[config.mk]
export PLATFORM = asap7
export DESIGN_NAME = rv32im_bus_arbiter
export DESIGN_NICKNAME = d
export VERILOG_FILES = /design/src/rtl/rv32im_bus_arbiter.sv
export SDC_FILE = /design/constraint.sdc
export NUM_CORES = 1
export LEC_CHECK = 0
export ABC_AREA = 1
export BUFFER_PORTS_ARGS = -buffer_cell BUFx4_ASAP7_75t_R
export CORE_UTILIZATION = 43
export CORNER = BC
export CTS_BUF_LIST = BUFx8_ASAP7_75t_R
export CTS_CLUSTER_SIZE = 10
export DETAILED_ROUTE_END_ITERATION = 16
export PLACE_DENSITY_LB_ADDON = 0.15
export REMOVE_ABC_BUFFERS = 1
export SYNTH_ARGS = -nofsm -noshare
export SYNTH_HDL_FRONTEND = slang
export SYNTH_SLANG_ARGS = --single-unit
export TNS_END_PERCENT = 10
[constraint.sdc]
# times in ps, capacitances in fF
create_clock -name clk_i -period 478 [get_ports clk_i]
set_input_delay 143.4 -clock clk_i [delete_from_list [all_inputs] [get_ports clk_i]]
set_output_delay 143.4 -clock clk_i [all_outputs]
set_load 2 [all_outputs]
[src/rtl/rv32im_bus_arbiter.sv]
// Wishbone bus arbiter for N masters sharing one slave. There is always exactly one owner:
// the grant is never idle, parks on DEFAULT_MASTER, and supports an optional stall timeout.
module rv32im_bus_arbiter #(
  parameter int XLEN           = 32,
  parameter int NUM_MASTERS    = 4,
  parameter int DEFAULT_MASTER = 1,
  parameter int RR_MODE        = 0,
  parameter int TIMEOUT_CYCLES = 0
) (
  input  logic                            clk_i,
  input  logic                            reset_i,
  input  logic [NUM_MASTERS-1:0]          req_i,
  output logic [NUM_MASTERS-1:0]          grant_o,
  input  logic [NUM_MASTERS*(XLEN-2)-1:0] m_adr_i,
  input  logic [NUM_MASTERS*XLEN-1:0]     m_dat_i,
  input  logic [NUM_MASTERS*4-1:0]        m_sel_i,
  input  logic [NUM_MASTERS-1:0]          m_cyc_i,
  input  logic [NUM_MASTERS-1:0]          m_stb_i,
  input  logic [NUM_MASTERS-1:0]          m_we_i,
  output logic [XLEN-3:0]                 adr_o,
  output logic [XLEN-1:0]                 dat_o,
  output logic [3:0]                      sel_o,
  output logic                            cyc_o,
  output logic                            stb_o,
  output logic                            we_o,
  input  logic                            ack_i,
  input  logic                            err_i,
  output logic [NUM_MASTERS-1:0]          m_ack_o,
  output logic [NUM_MASTERS-1:0]          m_err_o,
  output logic                            timeout_o
);

  localparam int AW = XLEN - 2;
  localparam int IW = $clog2(NUM_MASTERS);
  localparam logic [IW-1:0] DEF_IDX = IW'(DEFAULT_MASTER);
  localparam logic [NUM_MASTERS-1:0] DEF_GRANT = NUM_MASTERS'(1) << DEFAULT_MASTER;

  logic [NUM_MASTERS-1:0] r_grant;
  logic [IW-1:0]          r_owner;
  logic [IW-1:0]          r_rr_ptr;

  logic [IW-1:0] w_fp_idx;
  logic [IW-1:0] w_rr_idx;
  logic [IW-1:0] w_win_idx;
  logic [IW-1:0] w_next_owner;
  logic          w_rr_upd;
  logic          w_release;
  logic          w_timeout;

  // Fixed-priority and round-robin winner search over the current requests
  always_comb begin
    logic          v_fp_found;
    logic          v_rr_found;
    logic [IW-1:0] v_idx;
    v_fp_found = 1'b0;
    v_rr_found = 1'b0;
    w_fp_idx   = '0;
    w_rr_idx   = '0;
    v_idx      = '0;
    for (int i = 0; i < NUM_MASTERS; i++) begin
      v_idx      = IW'(i);
      w_fp_idx   = (req_i[v_idx] && !v_fp_found) ? v_idx : w_fp_idx;
      v_fp_found = v_fp_found | req_i[v_idx];
    end
    for (int k = 1; k <= NUM_MASTERS; k++) begin
      v_idx      = IW'((int'(r_rr_ptr) + k) % NUM_MASTERS);
      w_rr_idx   = (req_i[v_idx] && !v_rr_found) ? v_idx : w_rr_idx;
      v_rr_found = v_rr_found | req_i[v_idx];
    end
    w_win_idx = (RR_MODE != 0) ? w_rr_idx : w_fp_idx;
  end

  // Next owner: hold while the owner requests or keeps its cycle open, else winner or park
  always_comb begin
    w_release    = ~req_i[r_owner] & ~m_cyc_i[r_owner];
    w_next_owner = r_owner;
    w_rr_upd     = 1'b0;
    if (w_release && (|req_i)) begin
      w_next_owner = w_win_idx;
      w_rr_upd     = 1'b1;
    end else if (w_release) begin
      w_next_owner = DEF_IDX;
      w_rr_upd     = 1'b0;
    end else begin
      w_next_owner = r_owner;
      w_rr_upd     = 1'b0;
    end
  end

  // Grant, owner index and round-robin pointer registers
  always_ff @(posedge clk_i or posedge reset_i) begin
    if (reset_i) begin
      r_grant  <= DEF_GRANT;
      r_owner  <= DEF_IDX;
      r_rr_ptr <= DEF_IDX;
    end else begin
      r_grant  <= NUM_MASTERS'(1) << w_next_owner;
      r_owner  <= w_next_owner;
      r_rr_ptr <= w_rr_upd ? w_next_owner : r_rr_ptr;
    end
  end

  generate
    if (TIMEOUT_CYCLES > 0) begin : g_timeout
      localparam int CW = $clog2(TIMEOUT_CYCLES + 1);
      logic [CW-1:0] r_to_cnt;
      logic          w_stall;
      logic          w_tc;

      assign w_stall = m_cyc_i[r_owner] & m_stb_i[r_owner] & ~ack_i & ~err_i;
      assign w_tc    = w_stall & (r_to_cnt == CW'(TIMEOUT_CYCLES - 1));

      // Stall counter; a slave response in the terminal cycle wins because it ends the stall
      always_ff @(posedge clk_i or posedge reset_i) begin
        if (reset_i) begin
          r_to_cnt <= '0;
        end else if ((w_next_owner != r_owner) || !w_stall || w_tc) begin
          r_to_cnt <= '0;
        end else begin
          r_to_cnt <= r_to_cnt + CW'(1);
        end
      end

      assign w_timeout = w_tc & ~reset_i;
    end else begin : g_no_timeout
      assign w_timeout = 1'b0;
    end
  endgenerate

  assign grant_o   = r_grant;
  assign timeout_o = w_timeout;
  assign adr_o     = m_adr_i[r_owner*AW +: AW];
  assign dat_o     = m_dat_i[r_owner*XLEN +: XLEN];
  assign sel_o     = m_sel_i[r_owner*4 +: 4];
  assign cyc_o     = m_cyc_i[r_owner];
  assign stb_o     = m_stb_i[r_owner];
  assign we_o      = m_we_i[r_owner];

  // Route the slave response to the owner only; suppressed while reset aborts the grant
  always_comb begin
    m_ack_o = '0;
    m_err_o = '0;
    if (reset_i) begin
      m_ack_o = '0;
      m_err_o = '0;
    end else begin
      m_ack_o = ack_i ? r_grant : '0;
      m_err_o = (err_i | w_timeout) ? r_grant : '0;
    end
  end

endmodule

==> flow_metrics.tcl, run 1 <==
set metrics [dict create \
    grt_overflow_total 0 \
    finalSetupViolCount 0 \
    clkLatencyLatePin_ps 31 \
    status "finished, final reports clean" \
    synth_cell_types 22 \
    io_buffers 364 \
    wl_per_cell_um 2.17 \
    grt_max_degree 143 \
    path_delay_family "compound AO/OA/AOI/OAI gates" \
    grt.total_usage_pct 15.1 \
    switching_share_pct 43.5 \
    netlist_area_um2 47.2 \
    area_growth_pct 77.5 \
    drt_iter0_markers 182 \
    p_clk_share_pct 3.0 \
    clock-sinks 6 \
    dp_hpwl_um 1710 \
    drc 0 \
    synth-seq-cells 6 \
    synth_cells 525 \
    rows 38 \
    die_y_um 12.5 \
    n_antenna_cell 0 \
    switching_power_w 0.000522 \
    max_freq_ghz 2.33 \
    gp_congestion 0.618 \
    critPathMaxStageDelay_ps 46 \
    max-slew-margin-rel_pct 22.6 \
    cp-start-kind "flop" \
    maxCapViolCount 0 \
    power_frac_seq_pct 2.8 \
    worst_pin_slew_ps 248 \
    cts_setup_buffers 0 \
    wirelength_um 2020 \
    vias 6018 \
    fin_crit_sh_pct 89.7 \
    cts_made_buffers 3 \
    worst-endpoint-arrival_ps 285 \
    core_area_um2 107 \
    slew_viol_final 0 \
    holdWs_ps 106 \
    yosysWarningCount 1 \
    drive_above_1_share_pct 52.8 \
    crit_required_ps 335 \
    cts_tree "done" \
    start_util_pct 44.2 \
    drtPass1Iterations 3 \
    combPwrFrac_pct 94.2 \
    fin_setup_tns_ps 0 \
    cp_cell_sequence "BUFx6f -> OAI21x1 -> OAI22x1 -> BUFx4" \
    grt_pass1_wl_um 2960 \
    final_nets 1140 \
    cts-root-buf "BUFx8" \
    htree_levels 1 \
    hold_viol 0 \
    die-area_um2 156 \
    critPathKind "flop to output port" \
    ir_worst_vdd_mv 7.19 \
    avgSynthCellArea_um2 0.0899 \
    holdCritPathClass "flop to flop" \
    finalCriticalPeriod_ps 429 \
    vias_per_cell 6.47 \
    cellLeakagePower_nw 54.7 \
    ys_seq_area_share_pct 4.82 \
    path_buf_inv 2 \
    total_power_w 0.00120 \
    chipWidth_um 12.5 \
    ios 366 \
    cp_max_fo 73 \
    clock_skew_ps 0.583 \
    antenna_left 0 \
    power_density_nw_per_um2 14300 \
    internal_power_w 0.000679 \
    utilization_pct 78.3 \
    critPathSlowestCell "DFFASRHQNx1" \
    first_global_vias 5878 \
    cts_resized 0 \
    clk_pin_slew_ps 7 \
    endpoint_kind "output port" \
    clockBufferDepth 2 \
    cts.hold.buffers_added 0 \
    rsz0062_at_grt "false" \
]
worst reg2reg max path: cells and delay by family, from the launching register on:
| kind | cells | stage delay [ps] |
|---|---|---|
| AO/OA/AOI/OAI | 1 | 109 |
| AND/OR/NAND/NOR | 5 | 84 |
| flip-flops | 1 | 46 |
| buffers and inverters | 1 | 34 |
cell usage in the layout (no fill, tap or decap), types with 6 or more instances in the layout:
cell           n
NOR2x1         6
AOI21x1       70
AO21x1       205
AND3x1         8
NOR2x2         6
TIEHIx1        6
DFFASRHQNx1    6
NAND2x1        8
OAI21x1        8
BUFx4        364
AND2x2        69
INVx1         79
area by class of cell:
| class | count | area [µm²] |
|---|---|---|
| Tie cell | 7 | 0.306 |
| Tap cell | 76 | 2.22 |
| Inverter | 82 | 3.67 |
| Timing Repair Buffer | 368 | 37.7 |
| Fill cell | 594 | 23.2 |
| Clock buffer | 3 | 0.525 |
| Sequential cell | 6 | 2.27 |
| Multi-Input combinational cell | 388 | 37.1 |
power by group through the flow:
stage	logic, W	registers (W)	clock network (W)
detailed placement	0.00112	0.0000339	0
finish	0.00113	0.0000336	0.0000358
global placement	0.00111	0.0000340	0
floorplan	0.000759	0.000134	0
global route	0.00116	0.0000339	0.0000370
CTS	0.00112	0.0000336	0.0000361
final timing paths:
check,start,end,slack (ps),cells after the start
hold reg to reg,r_owner[1]$_DFF_PP0_,r_owner[1]$_DFF_PP0_,106,3
setup reg to reg,r_owner[1]$_DFF_PP0_,grant_o[2]$_DFF_PP0_,191,7
hold / removal,r_owner[1]$_DFF_PP0_,r_owner[1]$_DFF_PP0_,106,3
max in group asynchronous,reset_i,r_owner[0]$_DFF_PP1_,309,2
min in group asynchronous,reset_i,grant_o[0]$_DFF_PP0_,134,2
setup / recovery,r_owner[1]$_DFF_PP0_,cyc_o,49,4
state kept, by name (all words and copies together), names as in the netlist:
register,count
r_owner,2
grant_o,4
logic make-up (layout without fill, tap and decap cells):
logic type	after synthesis	after routing	synth area share [%]
compound gates	284	284	57.6
simple gates	104	104	21.0
buf+inv	129	453	16.4
flops	6	6	4.82
other cells	2	7	0.185
stage by stage:
stage               worst slack [ps]  area, µm²  instances
floorplan                       -336       43.4        483
global placement                97.4       83.3        927
detailed placement              95.5       83.3        927
CTS                             83.9       83.8        930
global route                    63.2       83.8        930
finish                          49.2       83.8        930
cell usage after synthesis (all sizes together):
library cell | number | area share, %
OAI22 | 1 | 0.31
INV | 82 | 7.8
AO21 | 205 | 38
AND3 | 8 | 1.5
TIEHI | 1 | 0.093
OAI21 | 8 | 2.0
AND2 | 69 | 13
DFFASRHQN | 6 | 4.8
NAND2 | 10 | 2.1
BUF | 47 | 8.6
TIELO | 1 | 0.093
NAND3 | 5 | 1.7
NOR2 | 12 | 3.0
AOI21 | 70 | 17
routing by layer:
metal,global-route usage [%],routed length (µm),up-vias,share of wire [%]
M4,12.1,439,202,22
M2,27.6,541,2851,27
M7,0,0,-,0
M3,26.5,779,568,39
M5,9.29,257,4,13
M6,0,0,0,0
M1,-,-,2393,-
No activity file was read; power rests on OpenSTA's default activity.
==> run 2, diff against run 1 <==
--- a/config.mk
+++ b/config.mk
@@ -7,7 +7,7 @@
 export LEC_CHECK = 0
 export ABC_AREA = 1
 export BUFFER_PORTS_ARGS = -buffer_cell BUFx4_ASAP7_75t_R
-export CORE_UTILIZATION = 43
+export CORE_UTILIZATION = 25
 export CORNER = BC
 export CTS_BUF_LIST = BUFx8_ASAP7_75t_R
 export CTS_CLUSTER_SIZE = 10
==> constraint.sdc (replaced) <==
# times in ps, capacitances in fF
create_clock -name clk_i -period 420 [get_ports clk_i]
set_input_delay 126 -clock clk_i [delete_from_list [all_inputs] [get_ports clk_i]]
set_output_delay 126 -clock clk_i [all_outputs]
set_load 2 [all_outputs]
==> flow_metrics.tcl, run 2 (synthesized netlist as in run 1, its figures left out) <==
set metrics [dict create \
    drc 0 \
    clkLatencyLatePin_ps 31 \
    cellLeakagePower_nw 55.5 \
    rr_worst_depth 8 \
    cp_cell_sequence "BUFx6f -> AO21x1 -> AO21x1 -> AND2x2 -> BUFx4" \
    drt_iter0_markers 116 \
    endpoint_kind "output port" \
    power_density_nw_per_um2 15900 \
    critPathKind "flop to output port" \
    max_freq_ghz 2.46 \
    cts_tree "done" \
    chipWidth_um 15.7 \
    cts_setup_buffers 0 \
    fin_crit_sh_pct 96.7 \
    htree_levels 1 \
    clockBufferDepth 2 \
    grt.total_usage_pct 9.29 \
    final_nets 1146 \
    critPathSlowestCell "DFFASRHQNx1" \
    holdWs_ps 111 \
    multi_input_comb_area_um2 37.1 \
    dpl_worst_slack_ps 71.8 \
    grt_pass1_wl_um 2980 \
    ir_worst_vdd_mv 6.43 \
    wl_per_cell_um 2.06 \
    grt_max_degree 76 \
    hold_viol 0 \
    holdPathEnd "r_owner[0]$_DFF_PP1_" \
    holdCritPathClass "flop to flop" \
    critPathMaxStageDelay_ps 58 \
    instances_no_fill 960 \
    clock-sinks 6 \
    gp_congestion 0.562 \
    grt_overflow_total 0 \
    n_fill_cell 1044 \
    finalSetupViolCount 0 \
    worst_pin_slew_ps 222 \
    wirelength_um 1980 \
    largest_reg_flops 4 \
    vias_per_cell 6.09 \
    cp-start-kind "flop" \
    io_buffers 364 \
    clk_pin_slew_ps 7 \
    reg2reg_to "grant_o[3]$_DFF_PP0_" \
    status "finished, final reports clean" \
    min_from "r_owner[0]$_DFF_PP1_" \
    slew_viol_final 0 \
    post_dp_cell_area_um2 84.7 \
    finalCriticalPeriod_ps 406 \
    r2r_start "r_owner[0]$_DFF_PP1_" \
    antenna_left 0 \
    final_common_cell "BUFx4" \
    final_cell_mix "BUFx4, AO21x1, INVx1, AOI21x1, AND2x2" \
    fin_area_um2 85.2 \
    maxCapViolCount 0 \
    dp_hpwl_um 1710 \
    rsz0062_at_grt "false" \
    cts_resized 0 \
    cp_max_fo 75 \
    core_area_um2 184 \
    crit_required_ps 294 \
    die_y_um 15.7 \
    whs_path_depth 4 \
    clock_skew_ps 0.465 \
    startpoint "r_owner[0]$_DFF_PP1_" \
    start_util_pct 25.6 \
    register_area_um2 2.27 \
    timing.final.ws_setup_ps 14.0 \
    n_antenna_cell 0 \
    dpl.cell_count 957 \
    area_growth_pct 80.5 \
    first_global_vias 6000 \
    cts-root-buf "BUFx8" \
    path_common_cell "AO21x1" \
    vias 5842 \
    cts_made_buffers 3 \
    worst-endpoint-arrival_ps 280 \
    drive_above_1_share_pct 53.1 \
    cts.hold.buffers_added 0 \
    drtPass1Iterations 3 \
    max-slew-margin-rel_pct 30.5 \
    rows 50 \
    reg2reg_slack_ps 179 \
    ios 366 \
    die-area_um2 248 \
    utilization_pct 46.2 \
]
run 2: where the power goes:
| group | leakage [nW] | switching [W] | internal, W | total, W |
|---|---|---|---|---|
| logic | 54.4 | 0.000575 | 0.000701 | 0.00128 |
| registers | 0.668 | 0.00000672 | 0.0000322 | 0.0000389 |
| clock network | 0.457 | 0.00000815 | 0.0000321 | 0.0000403 |
| total | 55.5 | 0.000590 | 0.000765 | 0.00136 |
run 2: how the worst max path moves through the flow:
stage,slack [ps],cells past startpoint,endpoint
2_1_floorplan,-377,3,adr_o[0]
3_3_place_gp,74,4,m_err_o[0]
3_5_place_dp,72,4,m_ack_o[1]
4_1_cts,49,5,cyc_o
5_1_grt,18,5,adr_o[5]
6_report,14,5,adr_o[18]
run 2: layer usage:
metal  track usage [%]  wire length [µm]  vias up
M1                   -                 -     2405
M7                   0                 0        -
M4                6.88               360      184
M5                5.13               219        0
M2                17.2               614     2771
M6                   0                 0        0
M3                16.8               787      482
run 2: layout make-up:
type	count	share of cell area (%)
flip-flops and latches	6	2.67
inverters	82	4.31
well taps	100	3.42
multi-input cells	388	43.5
clock buffers	3	0.616
tie cells	7	0.359
repair buffers	374	45.1
run 2: metrics by stage:
| step | TNS (ps) | power, W |
|---|---|---|
| 4_1_cts | 0 | 0.00136 |
| 2_1_floorplan | -27904 | 0.000955 |
| 3_5_place_dp | 0 | 0.00132 |
| 5_1_grt | 0 | 0.00141 |
| 3_3_place_gp | 0 | 0.00131 |
| 6_report | 0 | 0.00136 |
run 2: critical path, delay by kind of cell, from the launching register on:
kind                   cells  cell delay [ps]
buffers and inverters      2               48
AO/OA/AOI/OAI              2               59
AND/OR/NAND/NOR            1               16
flip-flops                 1               58
==> run 3, diff against run 2 <==
--- a/config.mk
+++ b/config.mk
@@ -12,7 +12,6 @@
 export CTS_BUF_LIST = BUFx8_ASAP7_75t_R
 export CTS_CLUSTER_SIZE = 10
 export DETAILED_ROUTE_END_ITERATION = 16
-export PLACE_DENSITY_LB_ADDON = 0.15
 export REMOVE_ABC_BUFFERS = 1
 export SYNTH_ARGS = -nofsm -noshare
 export SYNTH_HDL_FRONTEND = slang
==> flow_metrics.tcl, run 3 (synthesized netlist as in run 1, its figures left out) <==
set metrics [dict create \
    worst-endpoint-arrival_ps 306 \
    cp_max_fo 144 \
    clockBufferDepth 2 \
    ir_worst_vdd_mv 9.59 \
    critPathSlowestCell "DFFASRHQNx1" \
    grt_pass1_wl_um 2900 \
    ios 366 \
    clkLatencyLatePin_ps 31 \
    finalCriticalPeriod_ps 432 \
    wl_per_cell_um 2.00 \
    cts.hold.buffers_added 0 \
    hold_viol 0 \
    grt.total_usage_pct 9.02 \
    violations "setup timing" \
    timing.final.ws_setup_ps -11.6 \
    grt_overflow_total 0 \
    clock-sinks 6 \
    power_density_nw_per_um2 15900 \
    gp_congestion 0.616 \
    drive_above_1_share_pct 53.1 \
    path_common_cell "AO21x1" \
    switching_power_w 0.000588 \
    maxCapViolCount 0 \
    clk_pin_slew_ps 7 \
    start_util_pct 25.6 \
    first_global_vias 5658 \
    die-area_um2 248 \
    max_freq_ghz 2.32 \
    final_nets 1145 \
    wirelength_um 1910 \
    drt_iter0_markers 132 \
    dpl_worst_slack_ps 70.4 \
    vias_per_cell 5.99 \
    instances_no_fill 959 \
    core_area_um2 184 \
    die_y_um 15.7 \
    cts_tree "done" \
    power_frac_seq_pct 3.1 \
    cts-root-buf "BUFx8" \
    worst_pin_slew_ps 254 \
    n_fill_cell 1018 \
    crit_required_ps 294 \
    dp_hpwl_um 1610 \
    rsz0062_at_grt "false" \
    switching_share_pct 43.4 \
    slew_viol_final 0 \
    holdCritPathClass "flop to flop" \
    cts_setup_buffers 0 \
    cp_cell_sequence "BUFx24 -> AO21x1 -> AO21x1 -> AND2x2 -> BUFx4" \
    internal_power_w 0.000767 \
    io_buffers 364 \
    max-slew-margin-rel_pct 20.6 \
    cellLeakagePower_nw 55.6 \
    drc 0 \
    final_cell_mix "BUFx4, AO21x1, INVx1, AOI21x1, AND2x2" \
    endpoint_kind "output port" \
    grt_max_degree 145 \
    finalSetupViolCount 14 \
    rows 50 \
    status "finished with violations" \
    drtPass1Iterations 4 \
    chipWidth_um 15.7 \
    cp-start-kind "flop" \
    p_clk_share_pct 3.0 \
    utilization_pct 46.2 \
    vias 5748 \
    dpl.cell_count 956 \
    cts_made_buffers 3 \
    area_growth_pct 80.5 \
    critPathMaxStageDelay_ps 57 \
    antenna_left 0 \
    htree_levels 1 \
    fin_crit_sh_pct 103 \
    critPathKind "flop to output port" \
    n_antenna_cell 0 \
    combPwrFrac_pct 94.0 \
    final_common_cell "BUFx4" \
    cts_resized 0 \
    largest_reg_flops 4 \
    clock_skew_ps 0.349 \
]
[run 3: changes by cell type in the layout (fill, tap and decap cells not counted), sizes merged]
cell / previous run / this run
BUF: 377 / 376
[run 3: layout make-up]
class | instances | area, µm² | share of cell area, %
clock buffer | 3 | 0.525 | 0.616
inverter | 82 | 3.67 | 4.31
tie | 7 | 0.306 | 0.359
multi-input combinational | 388 | 37.1 | 43.5
timing repair buffer | 373 | 38.4 | 45.1
tap | 100 | 2.92 | 3.42
sequential | 6 | 2.27 | 2.67
[run 3: stage by stage]
stage	hold WS [ps]	area [µm²]	setup TNS, ps	total power [W]
6_report	85.5	85.2	-105	0.00136
5_1_grt	90.7	85.2	0	0.00141
4_1_cts	86.0	85.2	0	0.00136
3_5_place_dp	85.7	84.7	0	0.00132
3_3_place_gp	86.4	84.7	0	0.00132
2_1_floorplan	127	43.4	-27904	0.000955
[run 3: worst paths after layout]
| kind | end | from | depth (start not counted) | slack [ps] |
|---|---|---|---|---|
| setup / recovery | sel_o[3] | r_owner[0]$_DFF_PP1_ | 5 | -12 |
| hold / removal | grant_o[2]$_DFF_PP0_ | r_owner[1]$_DFF_PP0_ | 3 | 85 |
| setup reg to reg | grant_o[0]$_DFF_PP0_ | r_owner[0]$_DFF_PP1_ | 8 | 180 |
| hold reg to reg | grant_o[2]$_DFF_PP0_ | r_owner[1]$_DFF_PP0_ | 3 | 85 |
| max in group asynchronous | grant_o[1]$_DFF_PP1_ | reset_i | 2 | 268 |
| min in group asynchronous | r_owner[1]$_DFF_PP0_ | reset_i | 2 | 116 |
[run 3: layer usage]
layer	up-vias	wire [µm]	global-route usage (%)
M7	-	0	0
M3	468	718	15.3
M4	168	385	7.58
M5	0	189	4.53
M6	0	0	0
M2	2709	620	17.5
M1	2403	-	-
[run 3: power by group through the flow]
stage	logic [W]	clock network [W]	registers, W
4_1_cts	0.00128	0.0000406	0.0000419
3_3_place_gp	0.00128	0	0.0000422
6_report	0.00127	0.0000402	0.0000416
3_5_place_dp	0.00128	0	0.0000422
2_1_floorplan	0.000813	0	0.000142
5_1_grt	0.00133	0.0000421	0.0000423
[run 3: worst max-delay path, delay by kind of cell (launching register included)]
kind	cells	cell delay [ps]
flip-flops	1	57
AND/OR/NAND/NOR	1	14
buffers and inverters	2	59
AO/OA/AOI/OAI	2	63
